<file path="src/rtl/riscv_pkg.sv">
`default_nettype none
// ============================================================================
// Module      : riscv_pkg
// Description : Shared pipeline types: control bundle, ALU op encodings,
//               datapath default width and ID/EX stage state encoding.
// Revision    : 1.0 - initial release
// ============================================================================
package riscv_pkg;

    localparam int XLEN_DEFAULT = 32;
    localparam int REG_IDX_W    = 5;

    // ALU operation encodings carried in ctrl_t.aluOp
    typedef enum logic [3:0] {
        ALU_ADD  = 4'd0,
        ALU_SUB  = 4'd1,
        ALU_AND  = 4'd2,
        ALU_OR   = 4'd3,
        ALU_XOR  = 4'd4,
        ALU_SLL  = 4'd5,
        ALU_SRL  = 4'd6,
        ALU_SRA  = 4'd7,
        ALU_SLT  = 4'd8,
        ALU_SLTU = 4'd9,
        ALU_LUI  = 4'd10
    } alu_op_e;

    // Decoded control bundle travelling down the pipeline
    typedef struct packed {
        logic       regWrite;
        logic       memRead;
        logic       memWrite;
        logic       memToReg;
        logic       aluSrc;
        logic       branch;
        logic [3:0] aluOp;
    } ctrl_t;

    // All-zero control: no write enables, safe for bubbles and empty slots
    localparam ctrl_t CTRL_NOP = '0;

    // ID/EX stage sequencing
    typedef enum logic [0:0] {
        ST_RUN    = 1'b0,
        ST_BUBBLE = 1'b1
    } stage_state_e;

endpackage : riscv_pkg
`default_nettype wire

</file>
<file path="src/rtl/hazard_detect.sv">
`default_nettype none
// ============================================================================
// Module      : hazard_detect
// Description : Combinational load-use hazard detector. Flags when the load
//               sitting in EX writes a non-x0 register that the instruction
//               in ID actually reads.
// Revision    : 1.0 - initial release
// ============================================================================
module hazard_detect
    import riscv_pkg::*;
(
    input  logic                 i_ex_valid,
    input  logic                 i_ex_mem_read,
    input  logic [REG_IDX_W-1:0] i_ex_rd,
    input  logic                 i_id_valid,
    input  logic                 i_id_use_rs1,
    input  logic                 i_id_use_rs2,
    input  logic [REG_IDX_W-1:0] i_id_rs1,
    input  logic [REG_IDX_W-1:0] i_id_rs2,
    output logic                 o_hazard
);

    logic w_load_in_ex;
    logic w_rs1_match;
    logic w_rs2_match;

    // x0 is hard-wired to zero, so a load targeting it never produces data
    assign w_load_in_ex = i_ex_valid & i_ex_mem_read & (i_ex_rd != '0);
    assign w_rs1_match  = i_id_use_rs1 & (i_id_rs1 == i_ex_rd);
    assign w_rs2_match  = i_id_use_rs2 & (i_id_rs2 == i_ex_rd);
    assign o_hazard     = w_load_in_ex & i_id_valid & (w_rs1_match | w_rs2_match);

endmodule : hazard_detect
`default_nettype wire

</file>
<file path="src/rtl/id_ex_stage.sv">
`default_nettype none
// ============================================================================
// Module      : id_ex_stage
// Description : ID/EX pipeline register with load-use stall generation,
//               flush handling, RUN/BUBBLE sequencing and saturating
//               stall/flush event counters.
// Revision    : 1.0 - initial release
// ============================================================================
module id_ex_stage
    import riscv_pkg::*;
#(
    parameter int XLEN  = XLEN_DEFAULT,
    parameter int CNT_W = 16
) (
    input  logic                 clk,
    input  logic                 rst_n,
    input  logic                 id_valid,
    input  logic [XLEN-1:0]      id_pc,
    input  logic [REG_IDX_W-1:0] id_rs1,
    input  logic [REG_IDX_W-1:0] id_rs2,
    input  logic [REG_IDX_W-1:0] id_rd,
    input  logic                 id_use_rs1,
    input  logic                 id_use_rs2,
    input  logic [XLEN-1:0]      id_rs1_data,
    input  logic [XLEN-1:0]      id_rs2_data,
    input  logic [XLEN-1:0]      id_imm,
    input  ctrl_t                id_ctrl,
    input  logic                 ex_flush,
    output logic                 ex_valid,
    output logic [XLEN-1:0]      ex_pc,
    output logic [REG_IDX_W-1:0] ex_rs1,
    output logic [REG_IDX_W-1:0] ex_rs2,
    output logic [REG_IDX_W-1:0] ex_rd,
    output logic [XLEN-1:0]      ex_rs1_data,
    output logic [XLEN-1:0]      ex_rs2_data,
    output logic [XLEN-1:0]      ex_imm,
    output ctrl_t                ex_ctrl,
    output logic                 stall,
    output logic [CNT_W-1:0]     stall_cnt,
    output logic [CNT_W-1:0]     flush_cnt
);

    logic                 r_ex_valid;
    logic [XLEN-1:0]      r_ex_pc;
    logic [REG_IDX_W-1:0] r_ex_rs1;
    logic [REG_IDX_W-1:0] r_ex_rs2;
    logic [REG_IDX_W-1:0] r_ex_rd;
    logic [XLEN-1:0]      r_ex_rs1_data;
    logic [XLEN-1:0]      r_ex_rs2_data;
    logic [XLEN-1:0]      r_ex_imm;
    ctrl_t                r_ex_ctrl;
    stage_state_e         r_state;
    logic [CNT_W-1:0]     r_stall_cnt;
    logic [CNT_W-1:0]     r_flush_cnt;

    logic                 w_hazard;
    logic                 w_stall;
    logic                 w_bubble;

    hazard_detect u_hazard_detect (
        .i_ex_valid    (r_ex_valid),
        .i_ex_mem_read (r_ex_ctrl.memRead),
        .i_ex_rd       (r_ex_rd),
        .i_id_valid    (id_valid),
        .i_id_use_rs1  (id_use_rs1),
        .i_id_use_rs2  (id_use_rs2),
        .i_id_rs1      (id_rs1),
        .i_id_rs2      (id_rs2),
        .o_hazard      (w_hazard)
    );

    // A flush already kills the dependent instruction, so it masks the stall
    assign w_stall  = w_hazard & ~ex_flush;
    assign w_bubble = ex_flush | w_stall;

    // Pipeline register: bubble on flush/stall, otherwise capture decode.
    // Data fields are left untouched in a bubble since nothing consumes them.
    always_ff @(posedge clk or negedge rst_n) begin
        if (!rst_n) begin
            r_ex_valid    <= 1'b0;
            r_ex_pc       <= '0;
            r_ex_rs1      <= '0;
            r_ex_rs2      <= '0;
            r_ex_rd       <= '0;
            r_ex_rs1_data <= '0;
            r_ex_rs2_data <= '0;
            r_ex_imm      <= '0;
            r_ex_ctrl     <= CTRL_NOP;
        end else if (w_bubble) begin
            r_ex_valid    <= 1'b0;
            r_ex_rs1      <= '0;
            r_ex_rs2      <= '0;
            r_ex_rd       <= '0;
            r_ex_ctrl     <= CTRL_NOP;
        end else begin
            r_ex_valid    <= id_valid;
            r_ex_pc       <= id_pc;
            r_ex_rs1      <= id_rs1;
            r_ex_rs2      <= id_rs2;
            r_ex_rd       <= id_rd;
            r_ex_rs1_data <= id_rs1_data;
            r_ex_rs2_data <= id_rs2_data;
            r_ex_imm      <= id_imm;
            r_ex_ctrl     <= id_valid ? id_ctrl : CTRL_NOP;
        end
    end

    // RUN/BUBBLE sequencing; a flush arriving during BUBBLE keeps it there
    always_ff @(posedge clk or negedge rst_n) begin
        if (!rst_n) begin
            r_state <= ST_RUN;
        end else begin
            case (r_state)
                ST_RUN: begin
                    if (w_stall) begin
                        r_state <= ST_BUBBLE;
                    end
                end
                ST_BUBBLE: begin
                    if (!ex_flush) begin
                        r_state <= ST_RUN;
                    end
                end
                default: r_state <= ST_RUN;
            endcase
        end
    end

    // Saturating event counters: hold at all-ones rather than wrap
    always_ff @(posedge clk or negedge rst_n) begin
        if (!rst_n) begin
            r_stall_cnt <= '0;
            r_flush_cnt <= '0;
        end else begin
            if (w_stall && (r_stall_cnt != {CNT_W{1'b1}})) begin
                r_stall_cnt <= r_stall_cnt + CNT_W'(1);
            end
            if (ex_flush && r_ex_valid && (r_flush_cnt != {CNT_W{1'b1}})) begin
                r_flush_cnt <= r_flush_cnt + CNT_W'(1);
            end
        end
    end

    // The bubble clears memRead, so a hazard cannot re-trigger while in BUBBLE
    a_no_stall_in_bubble : assert property (
        @(posedge clk) disable iff (!rst_n) (r_state == ST_BUBBLE) |-> !w_stall
    );

    assign ex_valid    = r_ex_valid;
    assign ex_pc       = r_ex_pc;
    assign ex_rs1      = r_ex_rs1;
    assign ex_rs2      = r_ex_rs2;
    assign ex_rd       = r_ex_rd;
    assign ex_rs1_data = r_ex_rs1_data;
    assign ex_rs2_data = r_ex_rs2_data;
    assign ex_imm      = r_ex_imm;
    assign ex_ctrl     = r_ex_ctrl;
    assign stall       = w_stall;
    assign stall_cnt   = r_stall_cnt;
    assign flush_cnt   = r_flush_cnt;

endmodule : id_ex_stage
`default_nettype wire

</file>
<file path="config.mk">
export PLATFORM = ihp-sg13g2
export DESIGN_NAME = id_ex_stage
export DESIGN_NICKNAME = d
export VERILOG_FILES = /design/src/rtl/riscv_pkg.sv /design/src/rtl/hazard_detect.sv /design/src/rtl/id_ex_stage.sv
export SDC_FILE = /design/constraint.sdc
export NUM_CORES = 1
export LEC_CHECK = 0
export ABC_AREA = 1
export BUFFER_PORTS_ARGS = -buffer_cell sg13g2_buf_2
export CORE_MARGIN = 24
export CORE_UTILIZATION = 53
export CTS_BUF_LIST = sg13g2_buf_8 sg13g2_buf_16
export DETAILED_ROUTE_END_ITERATION = 12
export PLACE_DENSITY = 0.88
export SETUP_SLACK_MARGIN = 0.5
export SYNTH_ARGS = -nofsm -noshare
export SYNTH_HDL_FRONTEND = slang
export SYNTH_SLANG_ARGS = --single-unit
</file>
<file path="constraint.sdc">
create_clock -name clk -period 2.3 [get_ports clk]
set_input_delay 0.46 -clock clk [delete_from_list [all_inputs] [get_ports clk]]
set_output_delay 0.46 -clock clk [all_outputs]
set_load 0.05 [all_outputs]
</file>
# Word level (Yosys, flattened, before mapping)

Cells that the tools add are included.

Add/sub/neg operators: 2
Equality and inequality tests: 4
Multiplexer cells: 6
Bitwise operators: 10
Reduce and logical (&&, ||, !) cells: 4

Operators by type and width:

| operator                                                        | count |
|---|---|
| 16-bit by 1-bit adder with 16-bit output, second input constant | 2 |
| 16-bit inequality test, second input constant                   | 2 |
| 10-bit 2-to-1 mux                                               | 2 |
| 5-bit 2-to-1 mux                                                | 3 |
| 5-bit equality test                                             | 2 |
| 1-bit bitwise AND                                               | 7 |
| 5-bit nonzero test                                              | 1 |
| 1-bit logical AND                                               | 3 |
| 1-bit OR                                                        | 2 |
| 1-bit 2-to-1 mux                                                | 1 |
| 1-bit inverter                                                  | 1 |

Bits in registers: 186
Input port bits: 159
Output and inout port bits: 187
Logic and storage cells: 43

# Depth between registers and ports, before layout

Gate-level depths: netlist (run 1).

Word-level depth: 7
Mapped depth: 16
Gate-level depth less buffers: 14

# Hierarchy

From an unflattened synthesis (run 1), not the netlist that was laid out.

Cells, all modules: 578
Area, all modules: 13914.6 µm²

By module, submodules not included:

| module        | instances | cells each | area an instance (µm²) | sequential area each (µm²) |
|---|---|---|---|---|
| id_ex_stage   | 1         | 540        | 13575.3                | 9111.9 |
| hazard_detect | 1         | 38         | 339.3                  | 0.0 |

# Least setup slack after synthesis (run 1)

No wires, ideal clock.

Path kind: reg-to-reg
Start point: register r_stall_cnt[0] (netlist: stall_cnt[0])
End point: register r_stall_cnt[9] (netlist: stall_cnt[9])
Library setup time: 0.120 ns
Data arrival time: 1.635 ns
Required time: 2.180 ns
Path slack: 0.545 ns
Cell stages (with the launch flop): 17
Path buffers: 2
Clock period less this slack: 1.755 ns
Cells stage by stage: dfrbpq_1 -> nand2_2 -> nor2b_2 -> nand2_2 -> nor2b_2 -> nand2_2 -> nor2b_2 -> nand2_2 -> nor2b_2 -> nand4_1 -> nor2b_2 -> nand3_1 -> buf_4 -> nand2_2 -> buf_8 -> nand2_2 -> nand2_2

Word-level cells in the longest chain between the ends: 2
Elaborated cells on any way between the ends: 3
Those cells by class: add/sub: 1; eq/ne: 1; reduce/logical: 1

Ends and longest elaborated chain:

| what                                                                                             | RTL line           | text |
|---|---|---|
| start: declaration                                                                               | id_ex_stage.sv:53  | `logic [CNT_W-1:0] r_stall_cnt;` |
| start signal: assignment                                                                         | id_ex_stage.sv:136 | `r_stall_cnt <= r_stall_cnt + CNT_W'(1);` |
| parallel branches: the longest is 2 deep, another holds 16-bit by 1-bit adder with 16-bit output | --                 |  |

Parallel ways; which one is timed is not known.
A chain may end at the register's enable or synchronous reset.

# Worst setup path after layout (run 1)

Start point: register r_flush_cnt[1] (netlist: flush_cnt[1])
End point: register r_flush_cnt[3] (netlist: flush_cnt[3])

Word-level cells in the longest chain between the ends: 2
Elaborated cells on any way between the ends: 3
Those cells by class: add/sub: 1; eq/ne: 1; reduce/logical: 1

Ends and longest elaborated chain:

| what                                                                                             | RTL line           | text |
|---|---|---|
| start: declaration                                                                               | id_ex_stage.sv:54  | `logic [CNT_W-1:0] r_flush_cnt;` |
| start signal: assignment                                                                         | id_ex_stage.sv:139 | `r_flush_cnt <= r_flush_cnt + CNT_W'(1);` |
| parallel branches: the longest is 2 deep, another holds 16-bit by 1-bit adder with 16-bit output | --                 |  |

Parallel ways; which one is timed is not known.

==> impl_results.md, run 1 <==
- Metal3 wire len: between 10000 and 15000 µm
- Die Area: between 40000 and 50000 µm²
- Global router's overall resource usage: 0.1014
- TritonCTS Buffers: between 40 and 50
- Clock slew at reported path FFs: roughly 0.030 ns
- Ports: 346
- Top Metal Used: Metal5
- Largest net degree at the start of global routing: 17
- Via density: ~5.6
- Fin Clk Skew: 0.006615 ns
- Yosys reg bits: around 190
- XOR/XNOR share of the synthesized area: 0.01884
- CP Launch Point: flush_cnt[1]$_DFFE_PN0P_
- Tap cells: 0
- Die width: between 200 and 250 µm
- Failing checks: fanout limit
- Fin Hold WS: approximately 0.25 ns
- Cell-internal power: slightly above 7 mW
- Fin crit share: 0.7616
- Starting Density: 0.5416
- Total grt overflow: 0
- CP max stage delay: about 0.22 ns
- Initial antenna violation count: 0
- DRT Pass-1 Iters: 5
- Setup Total Neg Slack: 0 ns
- Fraction of layout cells with a size suffix above 1: 0.4538
- GPL Wtd Cong: approximately 0.60
- Worst R2R Start: flush_cnt[1]$_DFFE_PN0P_
- Area of the multi-input gates: about 4300 µm²
- Compound-Gate Fraction of Synth Area: 0.01046
- Crit-path most repeated cell: nor3_2
- RSZ-0062 raised after global routing: true
- Status: finished, violations left
- Synth Instances: 571
- Net Sw Power: approximately 1.8 mW
- Routed wire length: 35270 µm
- Clock Latency Late Sink: 0.37 ns
- Worst Setup Start Kind: flip-flop
- DRC errors left: 0
- Ys Warns: 1
- Critical path data required time: about 2.6 ns
- Leakage Power: between 500 and 600 nW
- Clock Tree Buf Depth: 3
- Worst path cell trace: nand2_2, nor3_2, nand4_1, nor3_2, nand4_1, nor3_2, nand3_1, buf_2, buf_1, nand3_1, nand2_1
- Final Setup Violations: 0
- Post-DRT Antenna Nets: 0
- First-pass GRT wire length: around 50000 µm
- DP Wirelength: approximately 28000 µm
- WL per Instance: 33.92 µm
- Sw Share: 0.2035
- Fillcell total: approximately 1000
- Part of the power in registers: 0.531
- Pins over their fanout limit: 1
- Power share of the clock group: 0.343
- Worst slew margin: 0.8975
- Area grow syn2layout: 37.50%
- Hold Fails Final Rpt: 0
- Post-synthesis net count: 730
- Area share of and/or/nand/nor cells after synthesis: 0.1144
- Post-layout util: 0.7447
- Slew @ Worst Pin: roughly 0.26 ns
- Setup crit end kind: flip-flop
- Multiplexer share of the synthesized area: 0.1675
- Comb pwr share: 0.126
- CTS Root Cell: buf_8
- Vias: 5804
- Layout Nets: between 1000 and 1500
- F_max: about 0.57 GHz
- # diodes: 0
- CTS tree: done
- FF/Latch Area: ~9000 µm²
- PortBufs: between 300 and 400
- Hold path start: id_ctrl[1]
- Slowest stage cell, crit path: nand4_1
- Routed Metal2 length: 20050 µm
- Minimum clock period: roughly 1.8 ns
- Max_cap viols: 0
- Pwr/cell area: approximately 470 nW/µm²
- Critical-path maximum fanout: 4
- Largest family of logic cells by synthesized area: multiplexers
- CTS sink count: roughly 190
- Post-synth cell types: 26
- Post-Syn Area per Cell: approximately 24 µm²
- # rows: 42
- Number of global-route vias before repair: about 6000
- Maximum vdd drop: 0.005762 V
- Post-synthesis cell area: roughly 14000 µm²
- Register area share after synthesis: 0.6571
- Final-report max-slew violation count: 0
- Kind of critical path: flip-flop to flip-flop
- Hold Crit Class: primary input to flip-flop
- CTS HTree Levels: 5
- Worst Path Arrival: around 2 ns
- DIE HEIGHT: about 210 µm
- Metal4 Wirelength: just over 600 µm
- Iter 0 DRT Violations: ~340
- Core footprint: between 20000 and 30000 µm²
-- synth_stat cells --
| cell | number | area share |
|---|---|---|
| a21oi_1 | 5 | 0.0033 |
| a21o_1 | 1 | 0.00092 |
| inv_2 | 1 | 0.00052 |
| dfrbpq_1 | 186 | 0.66 |
| mux2_1 | 128 | 0.17 |
| nand3_1 | 31 | 0.020 |
| a221oi_1 | 4 | 0.0042 |
| nor2b_2 | 5 | 0.0046 |
| or2_1 | 1 | 0.00065 |
| xnor2_1 | 10 | 0.010 |
| nor2b_1 | 24 | 0.016 |
| buf_1 | 18 | 0.0094 |
| buf_8 | 2 | 0.0034 |
| nor2_1 | 20 | 0.010 |
| buf_16 | 1 | 0.0033 |
| nor3_1 | 7 | 0.0046 |
| nand2_1 | 35 | 0.018 |
| nand3b_1 | 1 | 0.00092 |
| xor2_1 | 8 | 0.0084 |
| buf_4 | 4 | 0.0042 |
| nand4_1 | 6 | 0.0047 |
| nor3_2 | 3 | 0.0035 |
| o21ai_1 | 2 | 0.0013 |
| nand2_2 | 39 | 0.031 |
| inv_1 | 28 | 0.011 |
| a22oi_1 | 1 | 0.00078 |
-- flip-flops by register name, summed over array words and instances, names as in the netlist --
signal	count
flush_cnt	16
ex_rd	5
ex_rs1	5
ex_rs2_data	32
ex_imm	32
ex_pc	32
ex_ctrl	10
stall_cnt	16
ex_valid	1
ex_rs2	5
ex_rs1_data	32
-- layer usage --
metal,vias to the layer above,track usage
Metal1,3022,-
Metal3,94,0.1516
Metal5,-,0
Metal4,2,0.002567
Metal2,2686,0.2642
-- placed cells by master, fill, tap and decap left out, drive strengths merged --
master | netlist | final
a21o | 1 | 1
nand3b | 1 | 1
xor2 | 8 | 8
nor2b | 29 | 29
o21ai | 2 | 2
nor3 | 10 | 10
a221oi | 4 | 4
dfrbpq | 186 | 186
nand3 | 31 | 31
mux2 | 128 | 128
a22oi | 1 | 1
or2 | 1 | 1
nand2 | 74 | 74
xnor2 | 10 | 10
nor2 | 20 | 20
nand4 | 6 | 6
a21oi | 5 | 5
buf | 25 | 488
inv | 29 | 35
-- worst max-delay path, delay by kind of cell, from the launching register on --
| kind | cells | cell delay (ns) |
|---|---|---|
| flip-flops | 1 | 0.20 |
| AND/OR/NAND/NOR | 9 | 1.22 |
| buffers and inverters | 2 | 0.23 |
-- through the flow --
| step | cell area, µm² | std cells | setup slack (ns) | power [mW] |
|---|---|---|---|---|
| 6_report | 19070 | 1040 | 0.5484 | 8.924 |
| 4_1_cts | 18870 | 1022 | 0.5096 | 8.929 |
| 3_5_place_dp | 17300 | 963 | 0.2950 | 5.863 |
| 2_1_floorplan | 13870 | 571 | 0.5451 | 5.413 |
| 5_1_grt | 19070 | 1040 | 0.4332 | 9.146 |
| 3_3_place_gp | 17300 | 963 | 0.3992 | 5.837 |
-- power by group through the flow --
stage / logic (mW) / clock network [mW] / registers (mW)
detailed placement: 1.10 / 0 / 4.76
global placement: 1.08 / 0 / 4.75
finish: 1.12 / 3.06 / 4.74
CTS: 1.11 / 3.09 / 4.73
floorplan: 0.231 / 0 / 5.18
global route: 1.17 / 3.22 / 4.75
-- path summary, 6_finish.rpt --
check,slack [ns],endpoint,cells past startpoint
max,0.55,flush_cnt[3]$_DFFE_PN0P_,11
min,0.25,ex_ctrl[1]$_DFF_PN0_,2
max reg2reg,0.55,flush_cnt[3]$_DFFE_PN0P_,11
min reg2reg,0.31,flush_cnt[7]$_DFFE_PN0P_,2
max in group asynchronous,1.23,ex_rs2_data[10]$_DFFE_PN0N_,4
min in group asynchronous,0.38,stall_cnt[15]$_DFFE_PN0P_,1
-- area by class of cell --
cell class,instances,area share
clock inverter,6,0.001713
clock buffer,49,0.07889
timing repair buffer,439,0.2056
sequential,186,0.4786
inverter,29,0.008374
multi-input combinational,331,0.2268
-- cells by family (layout without fill, tap and decap cells) --
family	after synthesis	count (layout)
DFF	186	186
and+or+nand+nor	172	172
muxes	128	128
buffers and inverters	54	523
xor gates and xnor gates	18	18
AOI/OAI and AO/OA	13	13
-- timing repair --
| item | in CTS | in global routing |
|---|---|---|
| setup endpoints to repair | 18 | 73 |
| hold buffers | 0 | 0 |
| gates resized for setup | 3 | 19 |
| pin swaps | 2 | 10 |
| setup buffers | 4 | 18 |
No activity file was read; power rests on OpenSTA's default activity.
==> inputs of run 2 (changes only) <==
- ABC_AREA: 1 -> 0
- CORE_UTILIZATION: 53 -> 49
- PLACE_DENSITY: 0.88 -> 0.82
- clock period: 2.3 -> 1.8 ns (I/O delays scaled with it)
==> run 2 against run 1 <==
  * Clock skew up 0.0025 ns
  * Critical path type is now flip-flop to primary output
  * Via count down 0.60%
  * Routed wire length up 7.3%
  * Register-to-register slack worse by 0.34 ns
  * Highest routed layer unchanged
  * Largest power group unchanged
  * Utilization up 0.75 points
  * The flow still finishes with violations (fanout limit)
==> impl_results.md, run 2 <==
- Worst R2R Start: ex_rd[4]$_DFF_PN0_
- CP Capture Point: stall
- Top cells by area, synth: dfrbpq_1, mux2_1, buf_16
- Ports: between 300 and 400
- Area grow syn2layout: 48.23%
- Commonest non-fill, non-tap cell in the layout: buf_2
- First-pass GRT wire length: between 50000 and 60000 µm
- Post-synthesis net count: slightly below 700
- Initial antenna violation count: 0
- Synth Instances: 525
- DP Wirelength: roughly 27000 µm
- Clock Tree Buf Depth: 3
- Pwr/cell area: ~570 nW/µm²
- Worst Path Arrival: 1.26 ns
- Critical path data required time: ~1.4 ns
- Failing checks: fanout limit
- DRT Pass-1 Iters: 4
- # rows: 43
- CTS HTree Levels: 5
- Post-DRT Antenna Nets: 0
- Iter 0 DRT Violations: about 250
- Max_cap viols: 0
- Top_reg_cell synth: dfrbpq_1
- # diodes: 0
- Final Setup Violations: 0
- Hold Fails Final Rpt: 0
- GPL Wtd Cong: ~0.63
- Starting Density: 0.5074
- Status: finished, violations left
- Worst slew margin: 0.8956
- PortBufs: between 300 and 400
- R2R setup slack: 0.21 ns
- Leakage Power: roughly 650 nW
- Fillcell total: ~990
- Tap cells: 0
- Via density: 5.684
- Most frequent cell after synthesis: dfrbpq_1
- Post-synthesis cell area: roughly 14000 µm²
- Kind of critical path: flip-flop to primary output
- Hold Crit Class: primary input to flip-flop
- Layout Nets: between 1000 and 1500
- Setup Total Neg Slack: 0 ns
- CP Launch Point: ex_rd[4]$_DFF_PN0_
- CTS sink count: around 190
- DRC errors left: 0
- Post-synth top area cell: dfrbpq_1
- Ys Warns: 1
- Reg2reg path depth: 12
- Register area share after synthesis: 0.6576
- Post-synth cell types: 29
- Metal3 wire len: around 18000 µm
- WL per Instance: about 37 µm
- Metal4 Wirelength: 552 µm
- Post-Syn Area per Cell: about 26 µm²
- Vias: between 5000 and 6000
- Total grt overflow: 0
- RSZ-0062 raised after global routing: true
- Worst Setup Start Kind: flip-flop
- Maximum vdd drop: just over 0.01 V
- Clock Latency Late Sink: between 0.3 and 0.4 ns
- Routed Metal2 length: around 19000 µm
- Post-layout util: 0.7522
- Fin crit share: 0.8999
- Routed wire length: around 38000 µm
- Clock slew at reported path FFs: 0.03 ns
- F_max: 0.6173 GHz
- Area of the multi-input gates: about 4200 µm²
- TritonCTS Buffers: 49
- Hold Buf Count CTS: 0
- Critical-path maximum fanout: 4
- Share of Yosys cell area claimed by the top area cell type: 0.6576
- DIE HEIGHT: between 200 and 250 µm
- Setup crit end kind: primary output
- R2r endpoint: ex_rs2_data[10]$_DFFE_PN0N_
- CTS Root Cell: buf_8
- CTS tree: done
- Minimum clock period: approximately 1.6 ns
- Fraction of layout cells with a size suffix above 1: 0.4995
- Fin Clk Skew: 0.009153 ns
- Most frequent cells after synthesis: dfrbpq_1, mux2_1, inv_1
- Final-report max-slew violation count: 0
- Power consumption: between 10 and 15 mW
- Pins over their fanout limit: 1
- Largest net degree at the start of global routing: 17
- Yosys reg bits: between 150 and 200
- Number of global-route vias before repair: 6264
- Die Area: about 47000 µm²
- Slew @ Worst Pin: between 0.2 and 0.3 ns
- FF/Latch Area: 9136 µm²
- Core footprint: ~27000 µm²
- Global router's overall resource usage: 0.1019
- Most frequent cells in the layout: buf_2, dfrbpq_1, mux2_1
- Die width: between 200 and 250 µm
[run 2: cell count changes after synthesis, sizes merged, moves of 8 or more]
| cell | change |
|---|---|
| nand3 | -17 |
| nor3 | -8 |
| xor2 | +12 |
| nand2 | -58 |
| nor2b | -28 |
| nor4 | +18 |
| nor2 | +13 |
[run 2: critical path, cell delays in order, from the launching register on]
cell and delay, ns:
dfrbpq_2 0.20, xor2_1 0.11, nor4_2 0.18, a22oi_1 0.11
buf_4 0.10, nor2_2 0.07, buf_8 0.10
[run 2: area by class of cell]
cell class / instances / area share
flip-flops and latches: 186 / 0.4448
repair buffers: 459 / 0.2685
clock inverters: 8 / 0.002120
multi-input cells: 280 / 0.2027
inverters: 33 / 0.008746
clock buffers: 49 / 0.07323
[run 2: power by group]
group,internal [mW],switching [mW]
clock,2.65,1.29
sequential,5.94,0.147
combinational,0.657,0.990
[run 2: how the worst min path moves through the flow]
stage	cells after the start	from	slack (ns)	endpoint
after global routing	3	id_ctrl[3]	0.11	ex_ctrl[3]$_DFF_PN0_
after CTS	3	id_rd[2]	0.12	ex_rd[2]$_DFF_PN0_
final	3	id_ctrl[6]	0.14	ex_ctrl[6]$_DFF_PN0_
after floorplan	1	stall_cnt[2]$_DFFE_PN0P_	0.35	stall_cnt[2]$_DFFE_PN0P_
after global placement	1	stall_cnt[2]$_DFFE_PN0P_	0.28	stall_cnt[2]$_DFFE_PN0P_
after detailed placement	1	flush_cnt[9]$_DFFE_PN0P_	0.28	flush_cnt[9]$_DFFE_PN0P_
[run 2: what timing repair did]
action / in CTS / in global routing
setup endpoints to repair: 161 / 174
setup buffers: 30 / 16
pin swaps: 29 / 15
gates resized for setup: 114 / 29
[run 2: logic make-up (layout without fill, tap and decap cells)]
family                    Yosys count  count (layout)  share of synthesized area
AOI/OAI and AO/OA                  10              10                   0.006937
xor gates and xnor gates           31              31                    0.03247
buffers and inverters              59             549                    0.05801
DFF                               186             186                     0.6576
muxes                             133             133                     0.1742
and+or+nand+nor                   106             106                    0.07084
[run 2: metal layers]
layer   vias to the layer above  part of all wire  track usage
Metal2                     2753              0.50       0.2328
Metal1                     2930                 -            -
Metal4                        4             0.015   0.00009227
Metal3                       82              0.48       0.1794
Metal5                        -           0.00085            0
[run 2: through the flow]
stage / std cells / hold WS (ns) / setup WS, ns / cell area (µm²)
2_1_floorplan: 525 / 0.3534 / 0.3290 / 13930
3_3_place_gp: 912 / 0.2771 / 0.1138 / 17160
3_5_place_dp: 912 / 0.2844 / 0.09370 / 17160
4_1_cts: 999 / 0.1183 / 0.1556 / 20050
5_1_grt: 1015 / 0.1098 / 0.08057 / 20540
6_report: 1015 / 0.1364 / 0.1801 / 20540
==> inputs of run 3 (changes only) <==
- CORE_ASPECT_RATIO: not set -> 1.4
==> run 3 against run 2 <==
  * The run still ends with fanout limit unresolved
  * Routed wire length fell by 7.9%
  * Die area rose by 0.49%
  * Non-clock buffer count fell by 23
  * Total power fell by 0.24%
  * Worst hold slack improved by 0.0046 ns
  * Critical path depth did not move
  * Flip-flop and latch count did not move
  * First-iteration DRC count rose by 8.4%
  * Maximum frequency rose by 1.1%
  * Sequential share of layout area rose by 0.65 points
  * Combinational power fell by 2%
  * Critical path type unchanged
  * Largest cell class unchanged
==> impl_results.md, run 3 (same netlist as run 2, synthesis figures left out) <==
- Status: finished, violations left
- Failing checks: fanout limit
- Final instance area: between 20000 and 25000 µm²
- # diodes: 0
- CTS HTree Levels: 5
- Worst Setup Start Kind: flip-flop
- Global router's overall resource usage: 0.09724
- Minimum clock period: around 1.6 ns
- Clock slew at reported path FFs: around 0.030 ns
- FF/Latch Area: between 9000 and 10000 µm²
- Power share of the clock group: 0.340
- Post-DRT Antenna Nets: 0
- Die width: between 150 and 200 µm
- Worst Path Arrival: approximately 1.2 ns
- Slew @ Worst Pin: 0.2407 ns
- Pre-CTS WS: a little over 0.1 ns
- Clock Latency Late Sink: 0.37 ns
- Net Sw Power: 2.416 mW
- Pwr/cell area: around 580 nW/µm²
- Worst slew margin: 0.9040
- Tap cells: 0
- Number of global-route vias before repair: roughly 6000
- Critical-path maximum fanout: 4
- Initial antenna violation count: 0
- GPL Wtd Cong: approximately 0.6
- TritonCTS Buffers: 49
- F_max: between 0.6 and 0.7 GHz
- Fin Clk Skew: 0.01214 ns
- Pins over their fanout limit: 1
- Kind of critical path: flip-flop to primary output
- CTS sink count: 186
- Commonest non-fill, non-tap cell in the layout: buf_2
- Metal3 wire len: 16290 µm
- Most frequent cells in the layout: buf_2, dfrbpq_1, mux2_1
- WL per Instance: between 30 and 40 µm
- First-pass GRT wire length: roughly 50000 µm
- Comb pwr share: 0.138
- Final Setup Violations: 0
- Leakage Power: between 600 and 700 nW
- Routed wire length: 34860 µm
- Via density: 5.551
- Maximum vdd drop: between 0.005 and 0.006 V
- Part of the power in registers: 0.522
- DP Area: between 15000 and 20000 µm²
- Vias: between 5000 and 6000
- Largest net degree at the start of global routing: 17
- Setup crit end kind: primary output
- DP Wirelength: between 20000 and 30000 µm
- Starting Density: 0.5059
- Clock Tree Buf Depth: 3
- Ports: roughly 350
- Hold Crit Class: primary input to flip-flop
- Cell-internal power: 9.229 mW
- Total grt overflow: 0
- Hold Fails Final Rpt: 0
- DIE HEIGHT: 247.0 µm
- Iter 0 DRT Violations: 270
- Critical path data required time: roughly 1.4 ns
- Core footprint: ~27000 µm²
- Fin crit share: 0.8904
- Area of the multi-input gates: between 4000 and 5000 µm²
- # rows: 51
- Max_cap viols: 0
- Sw Share: 0.2075
- Fraction of layout cells with a size suffix above 1: 0.5020
- DRT Pass-1 Iters: 4
- Area grow syn2layout: 46.09%
- Setup Total Neg Slack: 0 ns
- CTS Root Cell: buf_8
- Fillcell total: approximately 1000
- Hold Buf Count CTS: 0
- PortBufs: 345
- DRC errors left: 0
- CTS tree: done
- Layout Nets: 1145
- RSZ-0062 raised after global routing: true
- Die Area: ~47000 µm²
- Final-report max-slew violation count: 0
- Metal4 Wirelength: between 300 and 400 µm
- Routed Metal2 length: around 18000 µm
- Setup ws final: ~0.20 ns
-- run 3: changes by cell type in the layout (fill, tap and decap cells not counted) --
cell / delta
buf_4: -2
and3_2: -1
nor2_1: -3
and3_1: +1
nor4_2: -3
buf_1: -16
buf_16: -1
buf_8: -4
nor2_2: +3
nor4_1: +3
inv_1: +2
-- run 3: what timing repair did --
item,CTS,global route
pin swaps,6,25
hold endpoints to repair,0,0
setup endpoints to repair,157,177
gates resized for setup,88,31
setup buffers,15,10
cloned,0,0
-- run 3: metrics by stage --
| stage | utilization | instances | power [mW] | hold WS (ns) |
|---|---|---|---|---|
| floorplan | - | 525 | 7.008 | 0.3534 |
| global placement | 0.6256 | 910 | 7.550 | 0.2758 |
| finish | 0.7391 | 994 | 11.65 | 0.1409 |
| detailed placement | 0.6256 | 910 | 7.573 | 0.2897 |
| CTS | 0.7267 | 984 | 11.64 | 0.1200 |
| global route | 0.7391 | 994 | 11.99 | 0.1168 |
-- run 3: final cells by class --
type,count,area share
Sequential cell,186,0.4513
Timing Repair Buffer,436,0.2583
Multi-Input combinational cell,280,0.2045
Clock buffer,49,0.07430
Inverter,33,0.008873
Clock inverter,10,0.002689
-- run 3: power groups by stage --
| stage | clock network, mW | logic, mW | registers [mW] |
|---|---|---|---|
| 2_1_floorplan | 0 | 0.331 | 6.68 |
| 3_5_place_dp | 0 | 1.46 | 6.11 |
| 3_3_place_gp | 0 | 1.44 | 6.11 |
| 5_1_grt | 4.20 | 1.68 | 6.11 |
| 6_report | 3.96 | 1.61 | 6.08 |
| 4_1_cts | 3.98 | 1.58 | 6.08 |
-- run 3: final timing paths --
path | start | end | slack [ns] | cells after the start
setup / recovery | ex_rd[2]$_DFF_PN0_ | stall | 0.20 | 6
max in group asynchronous | rst_n | ex_rs2_data[6]$_DFFE_PN0N_ | 0.94 | 4
hold / removal | id_ctrl[0] | ex_ctrl[0]$_DFF_PN0_ | 0.14 | 3
hold reg to reg | stall_cnt[2]$_DFFE_PN0P_ | stall_cnt[2]$_DFFE_PN0P_ | 0.28 | 1
setup reg to reg | ex_rd[2]$_DFF_PN0_ | ex_imm[9]$_DFFE_PN0N_ | 0.37 | 9
min in group asynchronous | rst_n | ex_pc[2]$_DFFE_PN0N_ | 0.25 | 1
-- run 3: worst max-delay path, stage by stage (launching register included) --
cell,delay (ns)
dfrbpq_2,0.20
xor2_1,0.11
nor4_2,0.17
a22oi_1,0.13
buf_2,0.12
nor2_2,0.06
buf_8,0.10
-- run 3: per-layer routing --
metal,vias up,share of wire,GRT usage
Metal5,-,0,0
Metal4,0,0.0090,0.001598
Metal3,46,0.47,0.1603
Metal2,2591,0.52,0.2347
Metal1,2881,-,-
